**config.mk**
```make
export PLATFORM = asap7
export DESIGN_NAME = nap_timer_bank_flat
export DESIGN_NICKNAME = d
export VERILOG_FILES = /design/src/rtl/nap_timer_pkg.sv /design/src/rtl/nap_timer_bank_if.sv /design/src/rtl/nap_timer_channel.sv /design/src/rtl/nap_timer_bank.sv /design/src/flat_wrapper.sv
export SDC_FILE = /design/constraint.sdc
export NUM_CORES = 1
export LEC_CHECK = 0
export BUFFER_PORTS_ARGS = -buffer_cell BUFx2_ASAP7_75t_R
export CAP_MARGIN = 20
export CORE_MARGIN = 3
export CORE_UTILIZATION = 45
export CORNER = BC
export CTS_CLUSTER_SIZE = 28
export DETAILED_ROUTE_END_ITERATION = 16
export GPL_ROUTABILITY_DRIVEN = 0
export PLACE_DENSITY = 0.66
export SLEW_MARGIN = 40
export SYNTH_ARGS = -nofsm -noshare
export SYNTH_HDL_FRONTEND = slang
export SYNTH_SLANG_ARGS = --single-unit
```
**constraint.sdc**
```tcl
# times in ps, capacitances in fF
create_clock -name clock -period 360 [get_ports clock]
set_input_delay 36 -clock clock [delete_from_list [all_inputs] [get_ports clock]]
set_output_delay 36 -clock clock [all_outputs]
set_load 1 [all_outputs]
```
**src/rtl/nap_timer_pkg.sv**
```systemverilog
`default_nettype none
// ============================================================================
// Package  : nap_timer_pkg
// Brief    : Shared types, BCD digit limits and time helpers for nap_timer_bank
// Revision : 1.0 - initial release
// ============================================================================
package nap_timer_pkg;

    typedef enum logic [2:0] {
        CH_IDLE   = 3'd0,
        CH_LOADED = 3'd1,
        CH_RUN    = 3'd2,
        CH_PAUSE  = 3'd3,
        CH_RING   = 3'd4
    } chan_state_e;

    // {H10,H1,M10,M1,S10,S1}, one BCD nibble per digit
    typedef logic [23:0] bcd_time_t;

    localparam logic [3:0] c_DIGIT_MAX    = 4'd9;
    localparam logic [3:0] c_TENS_MAX     = 4'd5;
    localparam logic [3:0] c_H10_MAX      = 4'd2;
    localparam logic [3:0] c_H1_MAX_AT_20 = 4'd3;
    localparam bcd_time_t  c_TIME_ZERO    = 24'h000000;
    localparam bcd_time_t  c_TIME_ONE     = 24'h000001;

    function automatic logic bcd_time_valid(input bcd_time_t t);
        logic ok;
        ok = (t[23:20] <= c_H10_MAX)  && (t[19:16] <= c_DIGIT_MAX) &&
             (t[15:12] <= c_TENS_MAX) && (t[11:8]  <= c_DIGIT_MAX) &&
             (t[7:4]   <= c_TENS_MAX) && (t[3:0]   <= c_DIGIT_MAX);
        if ((t[23:20] == c_H10_MAX) && (t[19:16] > c_H1_MAX_AT_20)) begin
            ok = 1'b0;
        end
        if (t == c_TIME_ZERO) begin
            ok = 1'b0;
        end
        return ok;
    endfunction

    function automatic logic bcd_time_is_one(input bcd_time_t t);
        return (t == c_TIME_ONE);
    endfunction

endpackage : nap_timer_pkg
`default_nettype wire

```
**src/rtl/nap_timer_bank_if.sv**
```systemverilog
`default_nettype none
// ============================================================================
// Interface : nap_timer_bank_if
// Brief     : Command/readback bundle between keypad logic and the timer bank
// Revision  : 1.0 - initial release
// ============================================================================
interface nap_timer_bank_if #(
    parameter int CHANNELS = 2
) ();
    import nap_timer_pkg::*;

    localparam int SEL_W = (CHANNELS > 1) ? $clog2(CHANNELS) : 1;

    logic [CHANNELS-1:0] write;
    bcd_time_t           set_time;
    logic [CHANNELS-1:0] start;
    logic [CHANNELS-1:0] pause;
    logic [CHANNELS-1:0] cancel;
    logic [CHANNELS-1:0] snooze;
    logic [SEL_W-1:0]    sel;
    bcd_time_t           get_time;
    logic [CHANNELS-1:0] running;
    logic [CHANNELS-1:0] ringing;
    logic [CHANNELS-1:0] complete;
    logic                set_err;

    modport master (
        output write, set_time, start, pause, cancel, snooze, sel,
        input  get_time, running, ringing, complete, set_err
    );

    modport slave (
        input  write, set_time, start, pause, cancel, snooze, sel,
        output get_time, running, ringing, complete, set_err
    );

endinterface : nap_timer_bank_if
`default_nettype wire

```
**src/rtl/nap_timer_channel.sv**
```systemverilog
`default_nettype none
// ============================================================================
// Module   : nap_timer_channel
// Brief    : One HH:MM:SS countdown: state machine, BCD decrementer, snooze count
// Config   : NAP_TIMER_SNOOZE_EN builds the snooze re-arm path
// Revision : 1.0 - initial release
// ============================================================================
module nap_timer_channel
    import nap_timer_pkg::*;
#(
    parameter int SNOOZE_MIN = 5,
    parameter int MAX_SNOOZE = 3
) (
    input  logic      clk,
    input  logic      rst_n,
    input  logic      i_tick,
    input  logic      i_write,
    input  bcd_time_t i_set_time,
    input  logic      i_start,
    input  logic      i_pause,
    input  logic      i_cancel,
    input  logic      i_snooze,
    output bcd_time_t o_time,
    output logic      o_running,
    output logic      o_ringing,
    output logic      o_complete
);

    localparam logic [2:0] c_IDLE   = 3'(CH_IDLE);
    localparam logic [2:0] c_LOADED = 3'(CH_LOADED);
    localparam logic [2:0] c_RUN    = 3'(CH_RUN);
    localparam logic [2:0] c_PAUSE  = 3'(CH_PAUSE);
    localparam logic [2:0] c_RING   = 3'(CH_RING);

    logic [2:0] r_state;
    bcd_time_t  r_time;
    logic       r_complete;
    bcd_time_t  w_dec_time;
    logic       w_write_ok;
    logic       w_snooze_ok;

    // Ripple borrow from S1 upward; tens digits of minutes/seconds wrap to 5
    function automatic bcd_time_t bcd_dec(input bcd_time_t t);
        bcd_time_t r;
        logic      borrow;
        r      = t;
        borrow = 1'b1;
        for (int d = 0; d < 6; d++) begin
            if (borrow) begin
                if (t[4*d +: 4] != 4'd0) begin
                    r[4*d +: 4] = t[4*d +: 4] - 4'd1;
                    borrow      = 1'b0;
                end else begin
                    r[4*d +: 4] = ((d == 1) || (d == 3)) ? c_TENS_MAX : c_DIGIT_MAX;
                end
            end
        end
        return r;
    endfunction

    assign w_dec_time = bcd_dec(r_time);
    assign w_write_ok = i_write &&
                        ((r_state == c_IDLE) || (r_state == c_LOADED) || (r_state == c_PAUSE));

`ifdef NAP_TIMER_SNOOZE_EN
    localparam bcd_time_t c_SNOOZE_TIME = {8'h00, 4'(SNOOZE_MIN / 10), 4'(SNOOZE_MIN % 10), 8'h00};

    logic [3:0] r_snooze_cnt;

    assign w_snooze_ok = i_snooze && (r_state == c_RING) && (r_snooze_cnt < 4'(MAX_SNOOZE));

    always_ff @(posedge clk) begin
        if (!rst_n || i_cancel || w_write_ok) begin
            r_snooze_cnt <= 4'd0;
        end else if (w_snooze_ok) begin
            r_snooze_cnt <= r_snooze_cnt + 4'd1;
        end
    end
`else
    localparam bcd_time_t c_SNOOZE_TIME = c_TIME_ZERO;

    logic w_unused_snooze;

    assign w_snooze_ok     = 1'b0;
    assign w_unused_snooze = ^{i_snooze, 4'(MAX_SNOOZE), 6'(SNOOZE_MIN)};
`endif

    // Branch order is the command priority; an inapplicable command falls through
    always_ff @(posedge clk) begin
        if (!rst_n) begin
            r_state    <= c_IDLE;
            r_time     <= c_TIME_ZERO;
            r_complete <= 1'b0;
        end else begin
            r_complete <= 1'b0;
            if (i_cancel) begin
                r_state <= c_IDLE;
                r_time  <= c_TIME_ZERO;
            end else if (w_write_ok) begin
                r_state <= c_LOADED;
                r_time  <= i_set_time;
            end else if (w_snooze_ok) begin
                r_state <= c_RUN;
                r_time  <= c_SNOOZE_TIME;
            end else if (i_start && ((r_state == c_LOADED) || (r_state == c_PAUSE))) begin
                r_state <= c_RUN;
            end else if (i_pause && (r_state == c_RUN)) begin
                r_state <= c_PAUSE;
            end else if (i_tick && (r_state == c_RUN)) begin
                if (bcd_time_is_one(r_time)) begin
                    r_state    <= c_RING;
                    r_time     <= c_TIME_ZERO;
                    r_complete <= 1'b1;
                end else begin
                    r_time <= w_dec_time;
                end
            end
        end
    end

    assign o_time     = r_time;
    assign o_running  = (r_state == c_RUN);
    assign o_ringing  = (r_state == c_RING);
    assign o_complete = r_complete;

endmodule : nap_timer_channel
`default_nettype wire

```
**src/rtl/nap_timer_bank.sv**
```systemverilog
`default_nettype none
// ============================================================================
// Module   : nap_timer_bank
// Brief    : CHANNELS BCD countdown timers sharing one tick prescaler
// Config   : NAP_TIMER_SNOOZE_EN enables bounded snooze re-arm
// Revision : 1.0 - initial release
// ============================================================================
module nap_timer_bank
    import nap_timer_pkg::*;
#(
    parameter int CHANNELS   = 2,
    parameter int TICK_DIV   = 1000000,
    parameter int SNOOZE_MIN = 5,
    parameter int MAX_SNOOZE = 3
) (
    input  logic              clock,
    input  logic              reset,
    nap_timer_bank_if.slave   bus
);

    localparam int c_PRE_W = $clog2(TICK_DIV);

    logic [c_PRE_W-1:0]  r_prescale;
    logic                w_tick;
    logic                w_valid;
    logic                r_set_err;
    logic [CHANNELS-1:0] w_write_ok;
    logic [CHANNELS-1:0] w_running;
    logic [CHANNELS-1:0] w_ringing;
    logic [CHANNELS-1:0] w_complete;
    bcd_time_t           w_time [CHANNELS];
    bcd_time_t           w_get_time;

    assign w_tick = (r_prescale == c_PRE_W'(TICK_DIV - 1));

    always_ff @(posedge clock) begin
        if (!reset || w_tick) begin
            r_prescale <= '0;
        end else begin
            r_prescale <= r_prescale + 1'b1;
        end
    end

    // One shared check: a multi-channel write loads or rejects as a whole
    assign w_valid    = bcd_time_valid(bus.set_time);
    assign w_write_ok = bus.write & {CHANNELS{w_valid}};

    always_ff @(posedge clock) begin
        if (!reset) begin
            r_set_err <= 1'b0;
        end else begin
            r_set_err <= (|bus.write) && !w_valid;
        end
    end

    for (genvar g = 0; g < CHANNELS; g++) begin : g_chan
        nap_timer_channel #(
            .SNOOZE_MIN (SNOOZE_MIN),
            .MAX_SNOOZE (MAX_SNOOZE)
        ) u_chan (
            .clk        (clock),
            .rst_n      (reset),
            .i_tick     (w_tick),
            .i_write    (w_write_ok[g]),
            .i_set_time (bus.set_time),
            .i_start    (bus.start[g]),
            .i_pause    (bus.pause[g]),
            .i_cancel   (bus.cancel[g]),
            .i_snooze   (bus.snooze[g]),
            .o_time     (w_time[g]),
            .o_running  (w_running[g]),
            .o_ringing  (w_ringing[g]),
            .o_complete (w_complete[g])
        );
    end

    always_comb begin
        w_get_time = c_TIME_ZERO;
        for (int i = 0; i < CHANNELS; i++) begin
            if (int'(bus.sel) == i) begin
                w_get_time = w_time[i];
            end
        end
    end

    assign bus.get_time = w_get_time;
    assign bus.running  = w_running;
    assign bus.ringing  = w_ringing;
    assign bus.complete = w_complete;
    assign bus.set_err  = r_set_err;

endmodule : nap_timer_bank
`default_nettype wire
```
**src/flat_wrapper.sv**
```systemverilog
// flat-port wrapper written by rule: the top's interface ports become plain ports
module nap_timer_bank_flat import nap_timer_pkg::*;
#(
    parameter int CHANNELS   = 2,
    parameter int TICK_DIV   = 1000000,
    parameter int SNOOZE_MIN = 5,
    parameter int MAX_SNOOZE = 3
)
  (clock, reset, bus_write, bus_set_time, bus_start, bus_pause, bus_cancel, bus_snooze, bus_sel, bus_get_time, bus_running, bus_ringing, bus_complete, bus_set_err);
  nap_timer_bank_if #(.CHANNELS(CHANNELS)) bus_i ();
  input  logic clock;
  input  logic reset;
  input wire logic [$bits(bus_i.write)-1:0] bus_write;
  input wire logic [$bits(bus_i.set_time)-1:0] bus_set_time;
  input wire logic [$bits(bus_i.start)-1:0] bus_start;
  input wire logic [$bits(bus_i.pause)-1:0] bus_pause;
  input wire logic [$bits(bus_i.cancel)-1:0] bus_cancel;
  input wire logic [$bits(bus_i.snooze)-1:0] bus_snooze;
  input wire logic [$bits(bus_i.sel)-1:0] bus_sel;
  output wire logic [$bits(bus_i.get_time)-1:0] bus_get_time;
  output wire logic [$bits(bus_i.running)-1:0] bus_running;
  output wire logic [$bits(bus_i.ringing)-1:0] bus_ringing;
  output wire logic [$bits(bus_i.complete)-1:0] bus_complete;
  output wire logic [$bits(bus_i.set_err)-1:0] bus_set_err;
  assign bus_i.write = bus_write;
  assign bus_i.set_time = bus_set_time;
  assign bus_i.start = bus_start;
  assign bus_i.pause = bus_pause;
  assign bus_i.cancel = bus_cancel;
  assign bus_i.snooze = bus_snooze;
  assign bus_i.sel = bus_sel;
  assign bus_get_time = bus_i.get_time;
  assign bus_running = bus_i.running;
  assign bus_ringing = bus_i.ringing;
  assign bus_complete = bus_i.complete;
  assign bus_set_err = bus_i.set_err;
  nap_timer_bank #(.CHANNELS(CHANNELS), .TICK_DIV(TICK_DIV), .SNOOZE_MIN(SNOOZE_MIN), .MAX_SNOOZE(MAX_SNOOZE)) u_core (.clock(clock), .reset(reset), .bus(bus_i));
endmodule
```
Word-level counts from Yosys, hierarchy flattened --
Cells that the tools add are included.
Storage, ports and cells: output and inout bits 31, bits in registers 77, RAM bits 0, memories 0, bits in read-only memories 0, latch bits 0
Cells by class: reductions and logical operators 74, equality and inequality tests 18, bitwise operators 4, add/subtract/negate cells 13, multiplexer cells 65, div/mod/pow operators 0, order comparisons 7, shifts and indexed selects 0, multiply operators 0
Operators by type and width (number):
- $mux W24 | 11
- $mux W4 | 22
- $reduce_bool A4 Y1 | 16
- $eq A24 B1 Y1 const B | 2
- $sub A4 B1 Y4 const B | 12
- $reduce_and A4 Y1 | 10
- $logic_not A24 Y1 | 1
- $mux W1 | 24
- $mux W3 | 8
- $reduce_bool A3 Y1 | 8
- $add A20 B1 Y20 const B | 1
- $eq A20 B20 Y1 const B | 1
- $logic_and A1 B1 Y1 | 15
- $eq A3 B2 Y1 const B | 4
- $le A4 B4 Y1 const B | 3
- $reduce_or A6 Y1 | 2
- $le A4 B3 Y1 const B | 2
- $ne A2 B2 Y1 const B | 4
- $logic_or A1 B1 Y1 | 7
- $eq A3 B1 Y1 const B | 2
- $eq A3 B3 Y1 const B | 2
- $logic_not A3 Y1 | 2
- $ne A3 B2 Y1 const B | 2
- $reduce_and A3 Y1 | 2
- other kinds (10) | 18

Longest topological paths before layout --
Gate-level depths: netlist of run 1.
depth in word-level cells 13, mapped depth 8, gate-level depth less buffers 6

Cells and area by module --
A second synthesis of run 1 with hierarchy kept.
Second synthesis, totals: cells, all modules 678, area total of the unflattened synthesis 81.867 um2
Modules (own cells, without submodules):
- nap_timer_channel | seq. area each 8.165 um2, times used 2, area each 29.976 um2, cells an instance 250
- nap_timer_bank | seq. area each 6.124 um2, times used 1, area each 21.914 um2, cells an instance 178

Worst setup path before layout of run 1 --
No wires, ideal clock.
path type reg2reg, start register u_core.r_prescale[0], end register u_core.r_prescale[17], arrival time 250.6 ps, cell stages (with the launch flop) 8, path slack 94.4 ps, data required time 345.0 ps, period minus slack after synthesis 265.6 ps, cell sequence DFFHQNx1 > OR5x1 > BUFx3 > OR5x1 > OR5x1 > OR3x1 > XOR2x2 > AND2x2
Between the ends: cells in the longest elaborated chain, start to end 2
Ends and longest elaborated chain:
- from (decl) | RTL line nap_timer_bank.sv:23 | logic [c_PRE_W-1:0] r_prescale;
- from (signal assigned) | RTL line nap_timer_bank.sv:40 | r_prescale <= r_prescale + 1'b1;
- branches (longest 2 deep; another with $add A20 B1 Y20)
Parallel ways; which one is timed is not known. A chain may end at the register's enable or synchronous reset.

Worst setup path in the final report of run 1 --
start register u_core.r_prescale[0], end register u_core.g_chan[0].u_chan.r_time[2]
Between the ends: cells in the longest elaborated chain, start to end 4
Ends and longest elaborated chain:
- $eq A20 B20 Y1 | RTL line nap_timer_bank.sv:34 | assign w_tick = (r_prescale == c_PRE_W'(TICK_DIV - 1));
- $logic_and A1 B1 Y1 | RTL line nap_timer_channel.sv:109 | end else if (i_tick && (r_state == c_RUN)) begin
- $reduce_bool A2 Y1 (no source line)
- $reduce_and A3 Y1 (no source line)
- to (signal assigned) | RTL line nap_timer_channel.sv:104 | r_time <= c_SNOOZE_TIME;
- to (signal assigned) | RTL line nap_timer_channel.sv:112 | r_time <= c_TIME_ZERO;
- to (signal assigned) | RTL line nap_timer_channel.sv:115 | r_time <= w_dec_time;
- to (decl) | RTL line nap_timer_channel.sv:36 | bcd_time_t r_time;
Every way passes these cells.

==> summary.md, run 1 <==
| Metric | Value |
|---|---|
| Die W | `just under 20 um` |
| TritonCTS Buffers | `9` |
| Register area share after synthesis | `approximately 28%` |
| Worst relative slew slack | `about half` |
| Tightest Hold Check Type | `in2reg` |
| CTS tree | `done` |
| Maximum vdd drop | `roughly 2.6 mV` |
| Worst EP arrival | `326 ps` |
| Syn Std Cell Area | `between 70 and 80 um^2` |
| Worst-Margin Slew | `165 ps` |
| FILL cells | `just over 900` |
| Detailed placement HPWL | `between 1.5 and 2 mm` |
| Cts hold-fix bufs | `0` |
| Crit. End Element | `register` |
| Diodes inserted | `0` |
| Clock Skews | `approximately 3.7 ps` |
| Cell Rows | `between 40 and 50` |
| Max Freq | `about 3500 MHz` |
| Hold path cells | `2` |
| # DRC | `0` |
| Initial core utilization | `between 40% and 50%` |
| Share of cells above drive strength 1 | `between 30% and 40%` |
| Kind of critical path | `reg2reg` |
| Worst-path maximum fanout | `17` |
| Vias | `around 6400` |
| Post-synth net total | `between 700 and 800` |
| NumNets Final | `about 740` |
| Period utilisation layout | `between 70 and 80%` |
| Area contributors post-synth | `DFFHQNx1, OA211x2, AND3x1, OA21x2, NAND2x1` |
| Final wirelength | `~2.0 mm` |
| Yosys cell types | `32` |
| Area Growth Syn to Fin | `8.06%` |
| Leakage power | `~0.06 uW` |
| DR WL/cell | `roughly 2.5 um` |
| Global-route wire length before repair | `approximately 3 mm` |
| Outcome | `finished clean` |
| Top post-synthesis cells by count | `DFFHQNx1, AND3x1, INVx1` |
| Number of gates resized after cts | `0` |
| R2r worst-path depth | `6` |
| Internal reg-to-reg setup slack | `76 ps` |
| RSZ-0062 raised after global routing | `false` |
| #FFs+latches synth | `between 70 and 80` |
| Worst-path clk slew | `between 20 and 25 ps` |
| Post-Synthesis Cells | `between 600 and 700` |
| Root Buffer | `BUFx4` |
| Vias in the first global route | `5707` |
| Top-count cell post-synth | `DFFHQNx1` |
| Detail Route Antenna Nets | `0` |
| Vias per std cell | `8.07` |
| Post-CTS Setup Inserts | `0` |
| Die ar. | `372 um^2` |
| Share of flip-flops with an asynchronous set or reset | `0%` |
| Largest net degree at the start of global routing | `49` |
| I/O Buffers | `65` |
| Minimum clock period | `~280 ps` |
| Htree depth | `3` |
| Synth Warn # | `1` |
| Dpl ws | `~59 ps` |
| Max-Cap Viols | `0` |
| 1st-pass router iterations | `5` |
| Grt total ovfl | `0` |
| Fin worst setup slack | `between 70 and 80 ps` |
| Crit path required time | `402 ps` |
| Setup violators final | `0` |
| Io pins | `68` |
| Synth area leader | `DFFHQNx1` |
| Worst skew pair latency | `between 50 and 60 ps` |
| Final Hold Slack | `5.39 ps` |
| Starting DRT DRC Count | `213` |
| Sink Count | `77` |
| Core Area | `171 um^2` |
| Top_reg_cell synth | `DFFHQNx1` |
| Pwr Density | `7120 nW/um^2` |
| Area share of the largest cell type after synthesis | `28.2%` |
| Fin. Hold Viols | `0` |
| Die H | `between 15 and 20 um` |
| Fin. max-slew vios | `0` |
| Startpoint types | `register` |
| Clk buf depth | `2` |
| GRT Util Overall | `around 6.4%` |
| Mapped Avg Cell Area | `0.119 um^2` |
| Setup_tns | `0 ps` |
==> cell type report <==
class                   instances  area [um^2]  share of cell area [%]
clock buffers                  10         1.04                    1.20
flip-flops and latches         77         22.5                    26.1
well taps                      96         2.80                    3.26
multi-input cells             480         50.8                    59.1
inverters                      60         2.62                    3.05
repair buffers                 70         5.18                    6.02
clock inverters                 6         1.08                    1.25
==> path summary, 6_finish.rpt <==
| check | startpoint | endpoint |
|---|---|---|
| hold / removal | bus_write[0] | u_core.bus.set_err |
| hold reg to reg | u_core.g_chan[1].u_chan.o_time[7] | u_core.g_chan[1].u_chan.o_time[7] |
| setup / recovery | u_core.r_prescale[0] | u_core.g_chan[0].u_chan.o_time[2] |
| setup reg to reg | u_core.r_prescale[0] | u_core.g_chan[0].u_chan.o_time[2] |
==> worst max-delay path: stages (launching register included) <==
cell and delay (ps):
DFFHQNx1 51, OR5x1 52, NOR2x1 25, AND4x1 37, AO22x1 58, OA211x2 31, OA21x2 15
==> logic make-up (layout without fill, tap and decap cells) <==
family	after synthesis	after routing	share of synthesized area [%]
AO/OA/AOI/OAI	210	210	30.1
XOR/XNOR	24	24	4.86
buffers and inverters	110	146	7.92
flip-flops	77	77	28.2
AND/OR/NAND/NOR	246	246	28.9
==> layout by cell type, fill, tap and decap left out, types with 22 or more instances in the layout <==
cell type	n
AND4x1	29
DFFHQNx1	77
AND3x1	63
AO21x1	42
BUFx2	65
INVx1	60
OA21x2	51
OA211x2	48
NAND2x1	57
AND2x2	22
==> per-stage QoR <==
| step | cells | total power [uW] | cell area, um^2 | utilization (%) |
|---|---|---|---|---|
| final | 799 | 612 | 86.0 | 50.1 |
| after global routing | 799 | 626 | 86.0 | 50.1 |
| after CTS | 799 | 614 | 86.0 | 50.1 |
| after detailed placement | 783 | 401 | 83.9 | 48.9 |
| after global placement | 783 | 401 | 83.9 | 48.9 |
| after floorplan | 667 | 376 | 79.6 | - |
==> registers in the layout (all words and copies together), names as in the netlist <==
register and cells:
u_core.g_chan.u_chan.o_time 48, u_core.r_prescale 20, u_core.g_chan.u_chan.r_state 6, u_core.g_chan.u_chan.o_complete 2
u_core.bus.set_err 1
==> per-layer routing <==
layer	routed length, um	track usage, %
M2	741	14.4
M3	988	12.9
M4	187	1.64
M5	100	2.16
M6	0	0
M7	0	0
==> power by group <==
| part | internal, uW | leakage [uW] | switching, uW |
|---|---|---|---|
| combinational | 28.4 | 0.0458 | 35.4 |
| sequential | 322 | 0.0127 | 2.02 |
| clock | 81.9 | 0.00131 | 143 |
| total | 432 | 0.0598 | 180 |
Note: power is estimated with default switching activity, not from simulation.
==> inputs of run 2 (changes only) <==
--- a/config.mk
+++ b/config.mk
@@ -5,6 +5,7 @@
 export SDC_FILE = /design/constraint.sdc
 export NUM_CORES = 1
 export LEC_CHECK = 0
+export ABC_AREA = 1
 export BUFFER_PORTS_ARGS = -buffer_cell BUFx2_ASAP7_75t_R
 export CAP_MARGIN = 20
 export CORE_MARGIN = 3
@@ -13,7 +14,7 @@
 export CTS_CLUSTER_SIZE = 28
 export DETAILED_ROUTE_END_ITERATION = 16
 export GPL_ROUTABILITY_DRIVEN = 0
-export PLACE_DENSITY = 0.66
+export PLACE_DENSITY = 0.68
 export SLEW_MARGIN = 40
 export SYNTH_ARGS = -nofsm -noshare
 export SYNTH_HDL_FRONTEND = slang
==> constraint.sdc (replaced) <==
# times in ps, capacitances in fF
create_clock -name clock -period 230 [get_ports clock]
set_input_delay 23 -clock clock [delete_from_list [all_inputs] [get_ports clock]]
set_output_delay 23 -clock clock [all_outputs]
set_load 1 [all_outputs]
==> run 2 against run 1 <==
Compared with the run above: first-iteration DRC count shrank 23%; clock power is 56% higher; global-route usage about the same; die area up 7.5%; count of clock-buffer cells in the layout is 1 lower; largest power group unchanged; worst setup slack got worse by 71 ps.
==> summary.md, run 2 <==
| Metric | Value |
|---|---|
| Crit path required time | `271 ps (-131 ps)` |
| Pwr Density | `8840 nW/um^2 (+24%)` |
| Worst skew pair latency | `52 ps (+2 ps)` |
| WL M3 | `1.01 mm (+2.5%)` |
| Sequential share of power | `52.5% (-0.4 points)` |
| Worst EP arrival | `265 ps (-61 ps)` |
| Sink Count | `77 (unchanged)` |
| Diodes inserted | `0 (unchanged)` |
| FILL cells | `1110 (+19%)` |
| Minimum clock period | `224 ps (-59.4 ps)` |
| Kind of critical path | `reg2reg` |
| Cell Rows | `50 (+4.2%)` |
| Clock power frac | `36.6% (about the same)` |
| Vias in the first global route | `6537 (+15%)` |
| Reg2Reg Launch Point | `u_core.g_chan[0].u_chan.o_time[9]` |
| Vias | `7053 (+9.5%)` |
| Area contributors post-synth | `DFFHQNx1, NOR2x1, NAND2x1, AO21x1, AOI21x1` |
| Area Growth Syn to Fin | `23.3%` |
| CTS tree | `done` |
| Root Buffer | `BUFx4` |
| Fin. max-slew vios | `0 (unchanged)` |
| Starting DRT DRC Count | `165 (-23%)` |
| Detailed placement HPWL | `1.82 mm (+17%)` |
| Tightest Hold Check Type | `in2reg` |
| Area share of the largest cell type after synthesis | `25.4% (-2.8 points)` |
| Die H | `20.0 um (+3.7%)` |
| Synth Warn # | `1 (unchanged)` |
| # DRC | `0 (unchanged)` |
| Total power | `962 uW (+57%)` |
| Yosys cell types | `31 (-3.1%)` |
| Register area share after synthesis | `25.4% (-2.8 points)` |
| Int Pwr | `667 uW (+55%)` |
| Largest net degree at the start of global routing | `26 (-47%)` |
| Top post-synthesis cells by count | `NOR2x1, INVx1, NAND2x1` |
| M4 WL | `227 um (+21%)` |
| Max reg flops | `48 (unchanged)` |
| TritonCTS Buffers | `9 (unchanged)` |
| Startpoint types | `register` |
| Detail Route Antenna Nets | `0 (unchanged)` |
| Final wirelength | `2.18 mm (+7.8%)` |
| Clk buf depth | `2 (unchanged)` |
| Max Freq | `4460 MHz (+26%)` |
| Post-synth net total | `826 (+17%)` |
| Global-route wire length before repair | `3.36 mm (+9.8%)` |
| GRT Util Overall | `6.49% (+0.047 points)` |
| Multi-input gate area | `60.2 um^2 (+18%)` |
| Share of cells above drive strength 1 | `35.3% (+0.90 points)` |
| 1st-pass router iterations | `4 (-1)` |
| NumNets Final | `1003 (+36%)` |
| I/O Buffers | `65 (unchanged)` |
| Sw Share | `30.6% (+1.2 points)` |
| Reg area | `22.5 um^2 (about the same)` |
| Setup violators final | `0 (unchanged)` |
| Htree depth | `3 (unchanged)` |
| Clock Skews | `5.28 ps (+1.56 ps)` |
| Worst Setup SP | `u_core.g_chan[0].u_chan.o_time[9]` |
| Mapped Avg Cell Area | `0.112 um^2 (-6.2%)` |
| Worst relative slew slack | `68.3% (+20 points)` |
| HP Start | `bus_set_time[1]` |
| Logic pwr share | `11.0% (+0.6 points)` |
| Worst-path clk slew | `23 ps (+2 ps)` |
| Top_reg_cell synth | `DFFHQNx1` |
| Leakage power | `0.0818 uW (+37%)` |
| Synth area leader | `DFFHQNx1` |
| Worst-path maximum fanout | `8 (-9)` |
| Share of flip-flops with an asynchronous set or reset | `0% (unchanged)` |
| Worst-Margin Slew | `101 ps (-63.7 ps)` |
| Maximum vdd drop | `3.81 mV (+49%)` |
| DR WL/cell | `2.03 um (-20%)` |
| Most frequent cells in the layout | `BUFx3, NOR2x1, INVx1` |
| Io pins | `68 (unchanged)` |
| M2 Routed Length | `884 um (+19%)` |
| Top-count cell post-synth | `NOR2x1` |
| RSZ-0062 raised after global routing | `true` |
| Syn Std Cell Area | `88.3 um^2 (+11%)` |
| Initial core utilization | `46.9% (+0.53 points)` |
| Die W | `20.0 um (+3.7%)` |
| Max-Cap Viols | `0 (unchanged)` |
| Placed standard-cell area | `105 um^2 (+25%)` |
| Grt total ovfl | `0 (unchanged)` |
| Fin. Hold Viols | `0 (unchanged)` |
| Vias per std cell | `6.59 (-18%)` |
| Period utilisation layout | `97.6% (+19 points)` |
| Core Area | `188 um^2 (+9.7%)` |
| Crit. End Element | `register` |
| Post-Synthesis Cells | `789 (+18%)` |
| Design area | `109 um^2 (+27%)` |
| Switching Power | `295 uW (+64%)` |
| Outcome | `finished clean` |
| Die ar. | `400 um^2 (+7.5%)` |
| Most common cell after layout, fill and taps aside | `BUFx3` |
| #FFs+latches synth | `77 (unchanged)` |
## run 2: final timing paths
path                                                           end  slack (ps)  cells after the start
worst max-delay path            u_core.g_chan[0].u_chan.o_time[16]           6                     10
worst min-delay path             u_core.g_chan[1].u_chan.o_time[1]           3                      4
worst max register to register  u_core.g_chan[0].u_chan.o_time[16]           6                     10
worst min register to register   u_core.g_chan[0].u_chan.o_time[7]          39                      1
## run 2: cell families (layout without fill, tap and decap cells)
kind of cell              Yosys count  in the layout  synth area share, %
xor gates and xnor gates            7              7                 1.27
and+or+nand+nor                   368            368                 41.5
DFF                                77             77                 25.4
AOI/OAI and AO/OA                 207            207                 24.3
buffers and inverters             130            312                 7.45
## run 2: layout make-up
class                      count  share of cell area (%)
multi-input combinational    582                    55.3
sequential                    77                    20.6
timing repair buffer         192                    15.0
inverter                     104                    4.29
tap                          100                    2.68
clock inverter                 7                    1.30
clock buffer                   9                   0.844
## run 2: worst max-delay path, cell delays in order (launching register included)
cell and delay, ps:
DFFHQNx1 46, NAND2x2 17, NOR2x2 10, AND2x4 17, NAND2x2 9, NOR3x2 13
AOI21x1 34, OAI21x1 17, BUFx6f 19, AO21x1 18, AOI21x1 8
## run 2: repair_timing
action / in CTS / in global routing
hold endpoints to repair: 3 / 0
resized for setup: 0 / 11
setup buffers: 2 / 5
pin swaps: 1 / 15
endpoints found under the setup margin: 1 / 33
hold buffers: 5 / 0
## run 2: power by group through the flow
| stage | sequential (uW) | clock (uW) | combinational (uW) |
|---|---|---|---|
| detailed placement | 526 | 0 | 102 |
| global route | 505 | 373 | 110 |
| CTS | 505 | 356 | 106 |
| floorplan | 526 | 0 | 58.5 |
| global placement | 526 | 0 | 102 |
| finish | 505 | 352 | 106 |
## run 2: stage by stage
| stage | hold slack, ps | worst slack (ps) | util, % | setup TNS [ps] | instances |
|---|---|---|---|---|---|
| 2_1_floorplan | 23.0 | -8.67 | - | -83.3 | 789 |
| 3_3_place_gp | 37.8 | -5.65 | 55.8 | -21.9 | 1043 |
| 3_5_place_dp | 38.7 | -4.31 | 55.8 | -35.8 | 1043 |
| 4_1_cts | 1.34 | 1.88 | 57.3 | 0 | 1066 |
| 5_1_grt | 1.37 | -3.35 | 57.9 | -21.2 | 1071 |
| 6_report | 2.76 | 5.54 | 57.9 | 0 | 1071 |
## run 2: per-layer routing
metal	global-route usage (%)	part of all wire [%]	vias up
M7	0	0	-
M6	0	0	0
M5	1.32	2.3	2
M4	2.45	10	38
M3	12.5	47	320
M2	15.2	41	3784
M1	-	-	2909
==> inputs of run 3 (changes only) <==
--- a/config.mk
+++ b/config.mk
@@ -6,7 +6,7 @@
 export NUM_CORES = 1
 export LEC_CHECK = 0
 export ABC_AREA = 1
-export BUFFER_PORTS_ARGS = -buffer_cell BUFx2_ASAP7_75t_R
+export BUFFER_PORTS_ARGS = -buffer_cell BUFx3_ASAP7_75t_R
 export CAP_MARGIN = 20
 export CORE_MARGIN = 3
 export CORE_UTILIZATION = 45
@@ -14,7 +14,7 @@
 export CTS_CLUSTER_SIZE = 28
 export DETAILED_ROUTE_END_ITERATION = 16
 export GPL_ROUTABILITY_DRIVEN = 0
-export PLACE_DENSITY = 0.68
+export PLACE_DENSITY = 0.65
 export SLEW_MARGIN = 40
 export SYNTH_ARGS = -nofsm -noshare
 export SYNTH_HDL_FRONTEND = slang
==> constraint.sdc (replaced) <==
# times in ps, capacitances in fF
create_clock -name clock -period 261 [get_ports clock]
set_input_delay 26.1 -clock clock [delete_from_list [all_inputs] [get_ports clock]]
set_output_delay 26.1 -clock clock [all_outputs]
set_load 1 [all_outputs]
==> run 3 against run 2 <==
Compared with the run above: register-to-register slack better by 7 ps; clock skew is 1.0 ps lower; first-iteration DRC count is 41% lower; via count is 3.4% lower; largest cell class unchanged.
==> summary.md, run 3 (synthesis results as in run 2) <==
| Metric | Value |
|---|---|
| Outcome | `finished clean` |
| Core Area | `188 um^2 (unchanged)` |
| Max Freq | `4030 MHz (-9.6%)` |
| Maximum vdd drop | `3.48 mV (-8.6%)` |
| RSZ-0062 raised after global routing | `false` |
| Worst EP arrival | `289 ps (+24 ps)` |
| Initial core utilization | `46.9% (unchanged)` |
| Die W | `20.0 um (unchanged)` |
| Grt total ovfl | `0 (unchanged)` |
| Starting DRT DRC Count | `97 (-41%)` |
| NumNets Final | `908 (-9.5%)` |
| Tightest Hold Check Type | `in2reg` |
| CP Cell Sequence | `NOR2x2 -> NAND2x2 -> NOR2x2 -> NAND3x1 -> NOR2x1 -> NAND3x1 -> AOI21x1 -> BUFx3 -> AO21x1 -> AOI21x1` |
| Detailed placement HPWL | `1.78 mm (-2.0%)` |
| DR WL/cell | `2.20 um (+8.2%)` |
| Setup violators final | `0 (unchanged)` |
| Vias per std cell | `6.98 (+6.0%)` |
| GRT Util Overall | `6.38% (-0.11 points)` |
| CP max stage cell | `DFFHQNx1` |
| R2r worst-path depth | `10 (unchanged)` |
| CP top delay family | `simple AND/OR/NAND/NOR gates` |
| Crit path required time | `301 ps (+31 ps)` |
| WP depth | `10 (unchanged)` |
| Buffers and inverters on the worst path | `1 (unchanged)` |
| Setup_tns | `0 ps (unchanged)` |
| Max stage delay on crit path | `50 ps (+4 ps)` |
| Period utilisation layout | `95.2% (-2.4 points)` |
| Worst-path clk slew | `22 ps (about the same)` |
| Final wirelength | `2.15 mm (-1.4%)` |
| 1st-pass router iterations | `4 (unchanged)` |
| Int Pwr | `677 uW (+1.4%)` |
| Fin. Hold Viols | `0 (unchanged)` |
| Io pins | `68 (unchanged)` |
| Layout Utilization | `53.4% (-4.5 points)` |
| Switching Power | `251 uW (-15%)` |
| Placed cell count | `953 (-8.6%)` |
| Logic pwr share | `9.3% (-1.7 points)` |
| Hold path cells | `4 (unchanged)` |
| Leakage power | `0.0703 uW (-14%)` |
| Clk buf depth | `2 (unchanged)` |
| Worst skew pair latency | `50 ps (-2 ps)` |
| Share of cells above drive strength 1 | `26.7% (-8.6 points)` |
| Pwr Density | `9240 nW/um^2 (+4.5%)` |
| Global-route wire length before repair | `3.32 mm (-1.1%)` |
| Vias in the first global route | `6272 (-4.1%)` |
| Area Growth Syn to Fin | `13.8%` |
| Most frequent cells in the layout | `NOR2x1, INVx1, NAND2x1` |
| I/O Buffers | `65 (unchanged)` |
| Crit. End Element | `register` |
| Sequential share of power | `48.0% (-4.5 points)` |
| Vias | `6810 (-3.4%)` |
| Cell Rows | `50 (unchanged)` |
| Root Buffer | `BUFx4` |
| Largest net degree at the start of global routing | `49 (+88%)` |
| Clock Skews | `4.27 ps (-1.01 ps)` |
| Htree depth | `3 (unchanged)` |
| Fin. max-slew vios | `0 (unchanged)` |
| Diodes inserted | `0 (unchanged)` |
| Max-Cap Viols | `0 (unchanged)` |
| Kind of critical path | `reg2reg` |
| Clock power frac | `42.8% (+6.2 points)` |
| Worst-path maximum fanout | `8 (unchanged)` |
| CTS tree | `done` |
| Sw Share | `27.1% (-3.6 points)` |
| Most common cell after layout, fill and taps aside | `NOR2x1` |
| Die ar. | `400 um^2 (unchanged)` |
| Max reg flops | `48 (unchanged)` |
| Detail Route Antenna Nets | `0 (unchanged)` |
| Startpoint types | `register` |
| # DRC | `0 (unchanged)` |
| Sink Count | `77 (unchanged)` |
| TritonCTS Buffers | `9 (unchanged)` |
| Final std cells w/o fill | `976 (-8.9%)` |
| Worst-Margin Slew | `123 ps (+22.1 ps)` |
| Worst relative slew slack | `61.4% (-6.9 points)` |
| Minimum clock period | `248 ps (+24.0 ps)` |
| Die H | `20.0 um (unchanged)` |
[run 3: cell types whose count changed in the layout (fill, tap and decap cells not counted), sizes merged]
cell / previous run / this run
BUF: 201 / 108
CKINVDC: 3 / 1
[run 3: stage by stage]
step	setup WS, ps	instance area, um^2	hold WS [ps]	total power (uW)
global route	0.0890	100	1.00	948
detailed placement	4.27	97.2	37.5	547
finish	12.6	100	3.61	928
global placement	10.4	97.2	37.1	547
floorplan	17.6	88.3	26.1	515
CTS	4.86	100	2.40	932
[run 3: path summary, 6_finish.rpt]
check                                     from                                  to  slack [ps]
min reg2reg  u_core.g_chan[0].u_chan.o_time[7]   u_core.g_chan[0].u_chan.o_time[7]          38
min                            bus_set_time[0]   u_core.g_chan[1].u_chan.o_time[0]           4
max                       u_core.r_prescale[0]  u_core.g_chan[0].u_chan.o_time[17]          13
max reg2reg               u_core.r_prescale[0]  u_core.g_chan[0].u_chan.o_time[17]          13
[run 3: per-layer routing]
layer	track usage [%]	vias up	wire, um
M1	-	2722	-
M2	14.7	3742	880
M3	12.6	301	1020
M4	2.34	45	200
M5	1.27	0	48
M6	0	0	0
M7	0	-	0
[run 3: worst reg2reg max path, delay by kind of cell (launching register included)]
kind / cells / stage delay (ps)
and+or+nand+nor: 6 / 103
DFF: 1 / 50
buffers and inverters: 1 / 31
AOI/OAI and AO/OA: 3 / 55
[run 3: what timing repair did]
| item | CTS | global route |
|---|---|---|
| setup endpoints to repair | 0 | 13 |
| hold endpoints to repair | 4 | 0 |
| setup buffers | 0 | 2 |
| hold buffers | 5 | 0 |
| resized for setup | 0 | 1 |
[run 3: power groups by stage]
stage | logic [uW] | clock network [uW] | registers [uW]
5_1_grt | 89.5 | 413 | 445
6_report | 85.9 | 397 | 445
4_1_cts | 85.8 | 400 | 445
3_3_place_gp | 83.5 | 0 | 464
2_1_floorplan | 51.5 | 0 | 464
3_5_place_dp | 83.8 | 0 | 464
[run 3: area by class of cell]
type                    count  area, um^2
fillers                  1058        87.6
multi-input cells         582        59.3
flip-flops and latches     77        22.5
repair buffers             97        8.59
inverters                 104        4.65
well taps                 100        2.92
clock buffers              11        1.79
clock inverters             5       0.744
